## src/rtl/fifo_axis_pkg.sv

```systemverilog
// Shared types for the AXIS transmitter: output-buffer depth, pointer/count types
// and the modulo-3 pointer step.
package fifo_axis_pkg;

    localparam int BUF_DEPTH = 3;

    typedef logic [1:0] buf_ptr_t;
    typedef logic [1:0] buf_cnt_t;

    // The buffer is 3 deep, so 2-bit pointers must wrap 2 -> 0 explicitly.
    function automatic buf_ptr_t ptr_next(input buf_ptr_t p);
        return (p == buf_ptr_t'(BUF_DEPTH - 1)) ? '0 : p + buf_ptr_t'(1);
    endfunction

endpackage

```

## src/rtl/fifo_axis_tx_if.sv

```systemverilog
// AXI-Stream channel between the transmitter and its downstream consumer.
interface fifo_axis_tx_if #(
    parameter int DATA_WIDTH = 32
);
    logic [DATA_WIDTH-1:0] tdata;
    logic                  tvalid;
    logic                  tlast;
    logic                  tready;

    modport master (output tdata, output tvalid, output tlast, input tready);
    modport slave  (input tdata, input tvalid, input tlast, output tready);
endinterface

```

## src/rtl/fifo_axis_tx_out_buf.sv

```systemverilog
// 3-entry circular output buffer; head entry drives the stream, occupancy gates reads.
module axis_out_buf
    import fifo_axis_pkg::*;
#(
    parameter int DATA_WIDTH = 32
) (
    input  logic                  clk,
    input  logic                  rst,
    input  logic                  i_push,
    input  logic [DATA_WIDTH-1:0] i_push_data,
    input  logic                  i_pop,
    output logic [DATA_WIDTH-1:0] o_head_data,
    output buf_cnt_t              o_occ
);

    logic [DATA_WIDTH-1:0] r_mem [BUF_DEPTH];
    buf_ptr_t              r_head;
    buf_ptr_t              r_tail;
    buf_cnt_t              r_occ;

    always_ff @(posedge clk or posedge rst) begin
        if (rst) begin
            for (int i = 0; i < BUF_DEPTH; i++) begin
                r_mem[i] <= '0;
            end
            r_head <= '0;
            r_tail <= '0;
            r_occ  <= '0;
        end else begin
            if (i_push) begin
                r_mem[r_tail] <= i_push_data;
                r_tail        <= ptr_next(r_tail);
            end
            if (i_pop) begin
                r_head <= ptr_next(r_head);
            end
            // Simultaneous push and pop leaves the count unchanged.
            case ({i_push, i_pop})
                2'b10:   r_occ <= r_occ + buf_cnt_t'(1);
                2'b01:   r_occ <= r_occ - buf_cnt_t'(1);
                default: r_occ <= r_occ;
            endcase
        end
    end

    assign o_head_data = r_mem[r_head];
    assign o_occ       = r_occ;

endmodule

```

## src/rtl/fifo_axis_tx.sv

```systemverilog
// AXIS transmitter on the FIFO read side: issues FIFO pops from registered state,
// buffers words, and emits them as an AXI-Stream with tlast every PKT_LEN beats.
module fifo_axis_tx
    import fifo_axis_pkg::*;
#(
    parameter int DATA_WIDTH = 32,
    parameter int PKT_LEN    = 16
) (
    input  logic                  clk,
    input  logic                  rst,
    input  logic                  en,
    input  logic                  fifo_empty,
    input  logic [DATA_WIDTH-1:0] fifo_rd_data,
    output logic                  fifo_rd_en,
    fifo_axis_tx_if.master        m_axis
);

    localparam int                CNT_W     = (PKT_LEN > 1) ? $clog2(PKT_LEN) : 1;
    localparam logic [CNT_W-1:0]  LAST_BEAT = CNT_W'(PKT_LEN - 1);

    logic                  r_inflight;
    logic [CNT_W-1:0]      r_beat_cnt;
    buf_cnt_t              w_occ;
    logic [DATA_WIDTH-1:0] w_head;
    logic                  w_room;
    logic                  w_tvalid;
    logic                  w_pop;
    logic                  w_last_beat;

    // Room counts the word already in flight so a capture never hits a full buffer;
    // tready is deliberately kept out of this path.
    assign w_room     = ({1'b0, w_occ} + {2'b00, r_inflight}) < 3'(BUF_DEPTH);
    assign fifo_rd_en = en & ~fifo_empty & ~rst & w_room;

    assign w_tvalid    = (w_occ != '0);
    assign w_pop       = w_tvalid & m_axis.tready;
    assign w_last_beat = (r_beat_cnt == LAST_BEAT);

    always_ff @(posedge clk or posedge rst) begin
        if (rst) begin
            r_inflight <= 1'b0;
            r_beat_cnt <= '0;
        end else begin
            r_inflight <= fifo_rd_en;
            if (w_pop) begin
                r_beat_cnt <= w_last_beat ? '0 : r_beat_cnt + CNT_W'(1);
            end
        end
    end

    axis_out_buf #(
        .DATA_WIDTH (DATA_WIDTH)
    ) u_buf (
        .clk         (clk),
        .rst         (rst),
        .i_push      (r_inflight),
        .i_push_data (fifo_rd_data),
        .i_pop       (w_pop),
        .o_head_data (w_head),
        .o_occ       (w_occ)
    );

    assign m_axis.tdata  = w_head;
    assign m_axis.tvalid = w_tvalid;
    assign m_axis.tlast  = w_tvalid & w_last_beat;

endmodule

```

## src/flat_wrapper.sv

```systemverilog
// flat-port wrapper written by rule: the top's interface ports become plain ports
module fifo_axis_tx_flat import fifo_axis_pkg::*;
#(
    parameter int DATA_WIDTH = 32,
    parameter int PKT_LEN    = 16
)
  (clk, rst, en, fifo_empty, fifo_rd_data, fifo_rd_en, m_axis_tdata, m_axis_tvalid, m_axis_tlast, m_axis_tready);
  fifo_axis_tx_if #(.DATA_WIDTH(DATA_WIDTH)) m_axis_i ();
  input  logic clk;
  input  logic rst;
  input  logic en;
  input  logic fifo_empty;
  input  logic [DATA_WIDTH-1:0] fifo_rd_data;
  output logic fifo_rd_en;
  output wire logic [$bits(m_axis_i.tdata)-1:0] m_axis_tdata;
  output wire logic [$bits(m_axis_i.tvalid)-1:0] m_axis_tvalid;
  output wire logic [$bits(m_axis_i.tlast)-1:0] m_axis_tlast;
  input wire logic [$bits(m_axis_i.tready)-1:0] m_axis_tready;
  assign m_axis_tdata = m_axis_i.tdata;
  assign m_axis_tvalid = m_axis_i.tvalid;
  assign m_axis_tlast = m_axis_i.tlast;
  assign m_axis_i.tready = m_axis_tready;
  fifo_axis_tx #(.DATA_WIDTH(DATA_WIDTH), .PKT_LEN(PKT_LEN)) u_core (.clk(clk), .rst(rst), .en(en), .fifo_empty(fifo_empty), .fifo_rd_data(fifo_rd_data), .fifo_rd_en(fifo_rd_en), .m_axis(m_axis_i));
endmodule
```

## config.mk

```make
export PLATFORM = ihp-sg13g2
export DESIGN_NAME = fifo_axis_tx_flat
export DESIGN_NICKNAME = d
export VERILOG_FILES = /design/src/rtl/fifo_axis_pkg.sv /design/src/rtl/fifo_axis_tx_if.sv /design/src/rtl/fifo_axis_tx_out_buf.sv /design/src/rtl/fifo_axis_tx.sv /design/src/flat_wrapper.sv
export SDC_FILE = /design/constraint.sdc
export NUM_CORES = 1
export LEC_CHECK = 0
export ABC_AREA = 0
export BUFFER_PORTS_ARGS = -buffer_cell sg13g2_buf_4
export CAP_MARGIN = 20
export CORE_MARGIN = 20
export CORE_UTILIZATION = 50
export CTS_CLUSTER_DIAMETER = 60
export DETAILED_ROUTE_END_ITERATION = 10
export PLACE_DENSITY_LB_ADDON = 0.05
export SLEW_MARGIN = 20
export SYNTH_ARGS = -nofsm -noshare
export SYNTH_HDL_FRONTEND = slang
export SYNTH_HIERARCHICAL = 1
export SYNTH_SLANG_ARGS = --single-unit
```

## constraint.sdc

```tcl
create_clock -name clk -period 2.4 [get_ports clk]
set_input_delay 0.12 -clock clk [delete_from_list [all_inputs] [get_ports clk]]
set_output_delay 0.12 -clock clk [all_outputs]
set_load 0.02 [all_outputs]
```

Yosys cells after proc, flatten, opt, wreduce, memory -nomap -nowiden

Cells that the tools add are included.

Bits in registers: 107
Latch bits: 0
Bits in writable memories: 0
Bits in read-only memories: 0
Input port bits: 37
Output and inout bits: 35
Word-level logic and storage cells: 45
Memories kept: 0

Add/sub/neg operators: 6
$mul: 0
Div/mod/pow operators: 0
Magnitude comparators: 4
Equality and inequality tests: 5
Shift operators: 0
Mux-type cells: 10
Bitwise gates (word level): 9
Reductions and logical operators: 3

Operators by type and width:

| cell                                                                         | count |
|---|---|
| 96-bit bitwise mux                                                           | 1 |
| 32-bit two-way mux                                                           | 3 |
| 32-bit binary-select mux with 2-bit select                                   | 1 |
| 32-bit demux with 2-bit select                                               | 1 |
| 2-bit by 1-bit adder with 2-bit output, second input constant                | 3 |
| 2-bit == test, second input constant                                         | 3 |
| 3-bit >= comparator, second input constant                                   | 2 |
| 2-bit inverter with 3-bit output                                             | 2 |
| 1-bit AND                                                                    | 5 |
| 4-bit by 1-bit adder with 4-bit output, second input constant                | 1 |
| 4-bit == test, second input constant                                         | 1 |
| 2-bit two-way mux                                                            | 2 |
| 4-bit two-way mux                                                            | 1 |
| 2-bit one-hot mux with 2 select lines                                        | 1 |
| 2-bit nonzero test                                                           | 2 |
| 2-bit by 1-bit adder with 3-bit output                                       | 1 |
| 3-bit by 1-bit less-than comparator with 1-bit output, second input constant | 1 |
| 3-bit by 2-bit less-than comparator with 1-bit output, second input constant | 1 |
| 2-bit by 1-bit == test with 1-bit output, second input constant              | 1 |
| 1-bit inverter                                                               | 2 |
| 2-bit by 1-bit subtractor with 2-bit output, second input constant           | 1 |
| 1-bit logical AND                                                            | 1 |

Logic depth before layout (Yosys ltp)

Gate-level depths: netlist (run 1).

Depth after elaboration: 6
Depth in mapped cells: 5
Mapped depth without buffers: 5

Hierarchy

Netlist (run 1), hierarchy kept.

By module, submodules not included:

| module       | times used | cells an instance | area each (um2) | sequential area each (um2) |
|---|---|---|---|---|
| axis_out_buf | 1          | 373               | 8493.2          | 4996.9 |
| fifo_axis_tx | 1          | 24                | 420.9           | 244.9 |

Worst setup path after synthesis (run 1)

OpenSTA, ideal clock, no wires.

Kind: reg-to-reg
Start: register u_core.u_buf.r_occ[0] (netlist: u_core/u_buf/o_occ[0])
End: register u_core.u_buf.r_occ[1] (netlist: u_core/u_buf/o_occ[1])
Library setup time: 0.123 ns
Arrival time: 0.796 ns
Required time: 2.277 ns
Path slack: 1.481 ns
Cell stages (with the launch flop): 6
Path buffers: 0
Period minus slack after synthesis: 0.919 ns
Path through: dfrbpq_1 > o21ai_1 > inv_1 > nor2b_1 > a22oi_1 > xnor2_1

Longest elaborated chain between the ends: 4
Elaborated cells between the ends (all ways): 8
Classes of those cells: 2 x add/sub; 2 x eq/ne; 1 x mux; 1 x bitwise; 2 x reduce/logical

Ends and longest elaborated chain:

| item                                                                        | line                       | source |
|---|---|---|
| start: declaration                                                          | fifo_axis_tx_out_buf.sv:19 | `buf_cnt_t r_occ;` |
| start signal: assignment                                                    | fifo_axis_tx_out_buf.sv:39 | `2'b10: r_occ <= r_occ + buf_cnt_t'(1);` |
| start signal: assignment                                                    | fifo_axis_tx_out_buf.sv:40 | `2'b01: r_occ <= r_occ - buf_cnt_t'(1);` |
| start signal: assignment                                                    | fifo_axis_tx_out_buf.sv:41 | `default: r_occ <= r_occ;` |
| 2-bit nonzero test *                                                        | fifo_axis_tx.sv:35         | `assign w_tvalid = (w_occ != '0);` |
| 1-bit AND *                                                                 | fifo_axis_tx.sv:36         | `assign w_pop = w_tvalid & m_axis.tready;` |
| net u_core.w_pop                                                            | fifo_axis_tx.sv:27         | `logic w_pop;` |
| 2-bit by 1-bit == test with 1-bit output or 2-bit == test (tied branches)   | fifo_axis_tx_out_buf.sv:38 | `case ({i_push, i_pop})` |
| 2-bit one-hot mux with 2 select lines or 2-bit nonzero test (tied branches) | n/a                        |  |

Mark *: on every way through the listed nets, which the timed path passes. The rest lies on a longest branch.
A chain may end at the register's enable or synchronous reset.

Worst setup path after layout (run 1)

Start: register u_core.u_buf.r_head[0]
End: output m_axis_tdata[10]

Longest elaborated chain between the ends: 4

Ends and longest elaborated chain:

| item                                                   | line                       | source |
|---|---|---|
| start: declaration                                     | fifo_axis_tx_out_buf.sv:17 | `buf_ptr_t r_head;` |
| start signal: assignment                               | fifo_axis_tx_out_buf.sv:35 | `r_head <= ptr_next(r_head);` |
| 2-bit inverter with 3-bit output (not written as such) | fifo_axis_tx_out_buf.sv:46 | `assign o_head_data = r_mem[r_head];` |
| 32-bit binary-select mux with 2-bit select             | fifo_axis_tx_out_buf.sv:46 |  |
| 32-bit two-way mux (not written as such) (2 in series) | fifo_axis_tx_out_buf.sv:46 |  |
| end: declaration                                       | flat_wrapper.sv:15         | `output wire logic [$bits(m_axis_i.tdata)-1:0] m_axis_tdata;` |

No other way between the ends. The select of a mux whose other input is x is not followed.

==> run metrics, run 1 <==
Detailed Place HPWL 11600 um; area of the core 17100 um^2; status finished with violations; Mapped Cells 397; CP Depth 6; pre-CTS setup slack 1.03 ns; CTS resizes 0; Detailed Route WL 15100 um; critical path's slowest cell dfrbpq_1; mux cell area share after synthesis 19.8%; Post-Syn Nets 434; Non-Filler Instances 547; max-slew violation count 0; synth warn 5; max_slew headroom 85.5%; root buffer cell buf_4; hold path depth 3; Worst Path Required 2.28 ns; most used routing layer in global routing Metal2; tap cells 0; CP bufs+invs 4; Core Util, Final 63.5%; grt total ovfl 0; Post-Place Cells 490; compound-gate portion of the synthesized area 7.04%; Avg Inst Size Synth 22.5 um^2; vias in the first global route 3702; DIE HEIGHT 174 um; VDD IR max 3.95 mV; pins over their fanout limit 1; Hold Slack 0.0588 ns; first-pass GRT wire length 24700 um; global-route usage over all layers 7.08%; port buffer count 71; total CTS buffers 17; area delta synth->final 21.8%; largest net degree at the start of global routing 17; routing usage on Metal3 11.7%; Worst R2R Start u_core/r_inflight; # setup viols final 0; critical path launch point type flop; worst skew pair latency 0.33 ns; die area 30100 um^2; TritonCTS Sinks 107; initial antenna violation count 0; Tcrit/Tclk final 66.2%; Crit Path Class flop to primary output; Critical Path Most Common Cell buf_1; Iter 0 DRT Violations 101; static leakage 0.479 uW; Metal4 usage 0%; reg-to-reg slack, setup 1.02 ns; xor-xnor portion of the synthesized cell area 1.14%; sequential area share after synthesis 58.8%; Fin Clk Skew 0.00294 ns; Final Worst Setup Slack 0.811 ns; max_cap viols 0; hold_sp m_axis_tready; Clock Tree Buf Depth 2; RSZ-0062 raised after global routing no; post-synthesis simple-gate area fraction 8.02%; Fin Setup TNS 0 ns; vias post-DR 3238; Nets 581; delay-heaviest family, CP buffers and inverters; GP Congestion 0.517; antenna diode count 0; Syn Std Cell Area 8910 um^2; layout cell share with drive strength beyond 1 17.9%; worst-margin pin slew 0.363 ns; Hold Violations, Final 0; Largest stage delay, worst path 0.24 ns; DR WL/cell 27.6 um; IO Pins 72; Final ANT Viol Nets 0; post-layout min period 1.59 ns; vias per cell 5.92; Post-CTS Setup Bufs 0; DRC 0; drt first pass iters 4; Die Wd 174 um; CTS H-tree depth 4; WP data arrival 1.47 ns; hold crit path type primary input to flop; # rows 34; max frequency 629 MHz; failing checks max-fanout violations; CP endpoint kind primary output; Initial Util 52.2%; worst-path fanout max 8; CTS hold repair buffers 33; TritonCTS clock tree done; synth unique cells 25; CP Launch Point u_core/u_buf/r_head[0]; Worst R2R Path Depth 4; main combinational cell family by area after synthesis multiplexers; Cell Chain, Critical Path buf_1 > buf_1 > buf_1 > a21oi_1 > o21ai_1 > buf_4; power per cell area 645 nW/um^2; Metal2 Resource Use GR 17.3%; Synth Register Bits 107; CTS clock-pin slew for the worst setup and hold paths 0.04 ns
[where the power goes]
part	internal [uW]	total, uW	switching, uW
Combinational	1210	2190	986
Sequential	3610	3900	293
Clock	509	914	405
Total	5320	7010	1680
[per-layer routing]
metal,up-vias,wire (um)
Metal5,-,0
Metal4,0,112
Metal3,25,6800
Metal2,1463,8180
Metal1,1750,-
[cell usage after synthesis]
cell type	n	area share (%)
a21oi_1	32	3.3
xnor2_1	5	0.81
nand2_1	34	2.8
and3_1	1	0.14
dfrbpq_1	107	59
mux2_1	94	19
buf_16	3	1.5
nand2_2	1	0.12
buf_4	7	1.1
buf_1	6	0.49
nor3_1	1	0.10
nor2b_2	2	0.28
and2_2	1	0.12
a22oi_1	1	0.12
mux2_2	3	0.67
nand2b_1	3	0.31
inv_1	6	0.37
or2_2	1	0.12
nand3_1	2	0.20
nor2_1	6	0.49
o21ai_1	36	3.7
nor2b_1	33	3.4
buf_2	6	0.61
buf_8	4	1.1
xor2_1	2	0.33
[through the flow]
stage / area [um^2] / total power, uW
floorplan: 8910 / 5290
global placement: 9870 / 6080
detailed placement: 9870 / 6120
CTS: 10800 / 7090
global route: 10900 / 7380
finish: 10900 / 7010
[area by class of cell]
class | count | area [um^2]
repair buffers | 154 | 1950
clock inverters | 5 | 27.2
inverters | 6 | 32.7
fillers | 805 | 6230
multi-input cells | 258 | 3210
clock buffers | 17 | 392
flip-flops and latches | 107 | 5240
[cells by family after synthesis]
family / count (synthesis)
flops: 107
simple gates: 85
xor+xnor: 7
compound gates: 69
buf+inv: 32
mux: 97
[final timing paths]
kind                                          end
hold reg to reg              u_core/r_beat_cnt[2]
hold / removal               u_core/r_beat_cnt[0]
max in group asynchronous  u_core/u_buf/r_mem[62]
setup reg to reg           u_core/u_buf/r_mem[60]
setup / recovery                 m_axis_tdata[10]
min in group asynchronous       u_core/r_inflight
[sequential cells by signal (all words and copies together), names as in the netlist]
register             cells
u_core/u_buf/r_tail      2
u_core/r_inflight        1
u_core/u_buf/o_occ       2
u_core/u_buf/r_mem      96
u_core/u_buf/r_head      2
u_core/r_beat_cnt        4
[placed cells by master (no fill, tap or decap)]
master,netlist,layout
nor2b_1,33,33
buf_4,7,72
nand3_1,2,2
buf_8,4,16
dlygate4sd3_1,0,35
nor2b_2,2,2
nand2_2,1,1
and3_1,1,1
a21oi_1,32,32
nand2b_1,3,3
dfrbpq_1,107,107
a22oi_1,1,1
buf_1,6,46
mux2_1,94,94
nand2_1,34,34
nor3_1,1,1
o21ai_1,36,36
buf_2,6,2
xor2_1,2,2
inv_1,6,11
and2_2,1,1
or2_2,1,1
xnor2_1,5,5
mux2_2,3,3
nor2_1,6,6
[worst reg2reg max path: stages (launching register included)]
cell and delay [ns]:
dfrbpq_1 0.26, nand3_1 0.35, buf_2 0.24, buf_1 0.22, mux2_1 0.18
Power figures use the tool's default switching activity.
==> run 2: changes to the inputs <==
==> constraint.sdc (replaced) <==
create_clock -name clk -period 1.4 [get_ports clk]
set_input_delay 0.07 -clock clk [delete_from_list [all_inputs] [get_ports clk]]
set_output_delay 0.07 -clock clk [all_outputs]
set_load 0.02 [all_outputs]
==> run 2 against run 1 <==
Compared with the run above: sequential power is 72% higher; critical path type unchanged; flip-flop and latch count stayed put; core utilization is 0.68 points higher; largest cell class unchanged; the run still ends with max-fanout violations unresolved.
==> run metrics, run 2 (synthesis gave the netlist of run 1 again) <==
root buffer cell buf_4; vias post-DR 3287; Most flops, register u_core/u_buf/r_mem; vias in the first global route 3738; pins over their fanout limit 1; port buffer count 71; Largest stage delay, worst path 0.19 ns; commonest cells after routing, fill and taps aside dfrbpq_1, mux2_1, buf_4; area delta synth->final 23.1%; power per cell area 1100 nW/um^2; global-route usage over all layers 7.23%; max_cap viols 0; CTS clock-pin slew for the worst setup and hold paths 0.04 ns; Top Registers u_core/u_buf/r_mem (96), u_core/r_beat_cnt (4); IO Pins 72; TritonCTS clock tree done; hold crit path type primary input to flop; DIE HEIGHT 174 um; DRC 0; vias per cell 5.92; reg-to-reg slack, setup 0.24 ns; hold path depth 3; static leakage 0.473 uW; critical path launch point type flop; Post-CTS Setup Bufs 0; WP data arrival 1.21 ns; Fin Setup TNS 0 ns; failing checks max-fanout violations; worst-path fanout max 8; Detailed Route WL 15400 um; # setup viols final 0; GP Congestion 0.522; Final ANT Viol Nets 0; die area 30100 um^2; Worst Path Required 1.33 ns; layout cell share with drive strength beyond 1 21.3%; Critical Path Most Common Cell buf_4; max-slew violation count 0; Initial Util 52.2%; Detailed Place HPWL 11500 um; max_slew headroom 87.6%; tap cells 0; largest net degree at the start of global routing 17; Die Wd 174 um; worst skew pair latency 0.34 ns; antenna diode count 0; Nets 589; Hold Slack 0.0178 ns; Fin Clk Skew 0.00542 ns; RR Endpoint u_core/u_buf/r_mem[93]; Clock Tree Buf Depth 2; Hold Violations, Final 0; number of flip-flops in the largest register 96; initial antenna violation count 0; status finished with violations; DR WL/cell 27.7 um; hold_sp m_axis_tready; CP endpoint kind primary output; Cell Chain, Critical Path nor2b_2 > buf_2 > buf_4 > nand2_1 > o21ai_1 > buf_4; Worst R2R Path Depth 4; VDD IR max 12.0 mV; TritonCTS Sinks 107; drt first pass iters 4; critical path's slowest cell dfrbpq_1; RSZ-0062 raised after global routing no; max frequency 779 MHz; post-layout min period 1.28 ns; total CTS buffers 17; CP Launch Point u_core/u_buf/r_head[1]; Tcrit/Tclk final 91.7%; Iter 0 DRT Violations 157; CTS H-tree depth 4; grt total ovfl 0; area of the core 17100 um^2; worst hold endpoint u_core/r_beat_cnt[0]; # rows 34; most common cell after layout, fill and taps aside dfrbpq_1; first-pass GRT wire length 24900 um; Worst R2R Start u_core/r_inflight; worst-margin pin slew 0.311 ns; Crit Path Class flop to primary output
run 2: cell count changes in the layout (fill, tap and decap cells not counted), sizes merged:
cell and delta:
buf +8
run 2: worst max path at each step:
| stage | cells past startpoint | endpoint | slack [ns] |
|---|---|---|---|
| floorplan | 1 | u_core/u_buf/o_occ[0] | 0.23 |
| global placement | 4 | u_core/u_buf/r_mem[93] | 0.29 |
| detailed placement | 4 | u_core/u_buf/r_mem[93] | 0.24 |
| CTS | 5 | m_axis_tdata[27] | 0.01 |
| global route | 6 | m_axis_tdata[21] | 0.004 |
| finish | 6 | m_axis_tdata[26] | 0.12 |
run 2: per-layer routing:
metal,up-vias,global-route usage (%),wire length (um)
Metal1,1764,-,-
Metal5,-,0,0
Metal2,1499,18.3,8390
Metal4,0,0,101
Metal3,24,11.4,6860
run 2: timing repair:
action | 4_1_cts | 5_1_grt
hold buffers | 35 | 0
hold endpoints to repair | 99 | 0
endpoints found under the setup margin | 16 | 25
resized for setup | 5 | 7
run 2: area by class of cell:
cell class / count / area, um^2
fill: 806 / 6110
sequential: 107 / 5240
multi-input combinational: 258 / 3210
timing repair buffer: 162 / 2070
clock buffer: 17 / 392
inverter: 6 / 34.5
clock inverter: 5 / 27.2
run 2: per-stage QoR:
| step | setup slack [ns] | power, uW | util, % | instances | area, um^2 |
|---|---|---|---|---|---|
| 2_1_floorplan | 0.230 | 9050 | - | 397 | 8920 |
| 3_3_place_gp | 0.286 | 10400 | 58.3 | 498 | 9960 |
| 3_5_place_dp | 0.244 | 10500 | 58.3 | 498 | 9960 |
| 4_1_cts | 0.0112 | 12200 | 64.1 | 555 | 11000 |
| 5_1_grt | 0.00359 | 12800 | 64.2 | 555 | 11000 |
| 6_report | 0.116 | 12100 | 64.2 | 555 | 11000 |
run 2: critical path, delay by kind of cell (launching register included):
family,cells,cell delay (ns)
buffers and inverters,3,0.44
AND/OR/NAND/NOR,2,0.18
AO/OA/AOI/OAI,1,0.06
flip-flops,1,0.19
run 2: where the power goes:
| part | internal (uW) | switching [uW] |
|---|---|---|
| clock | 874 | 730 |
| combinational | 2120 | 1700 |
| sequential | 6190 | 512 |
| total | 9180 | 2940 |
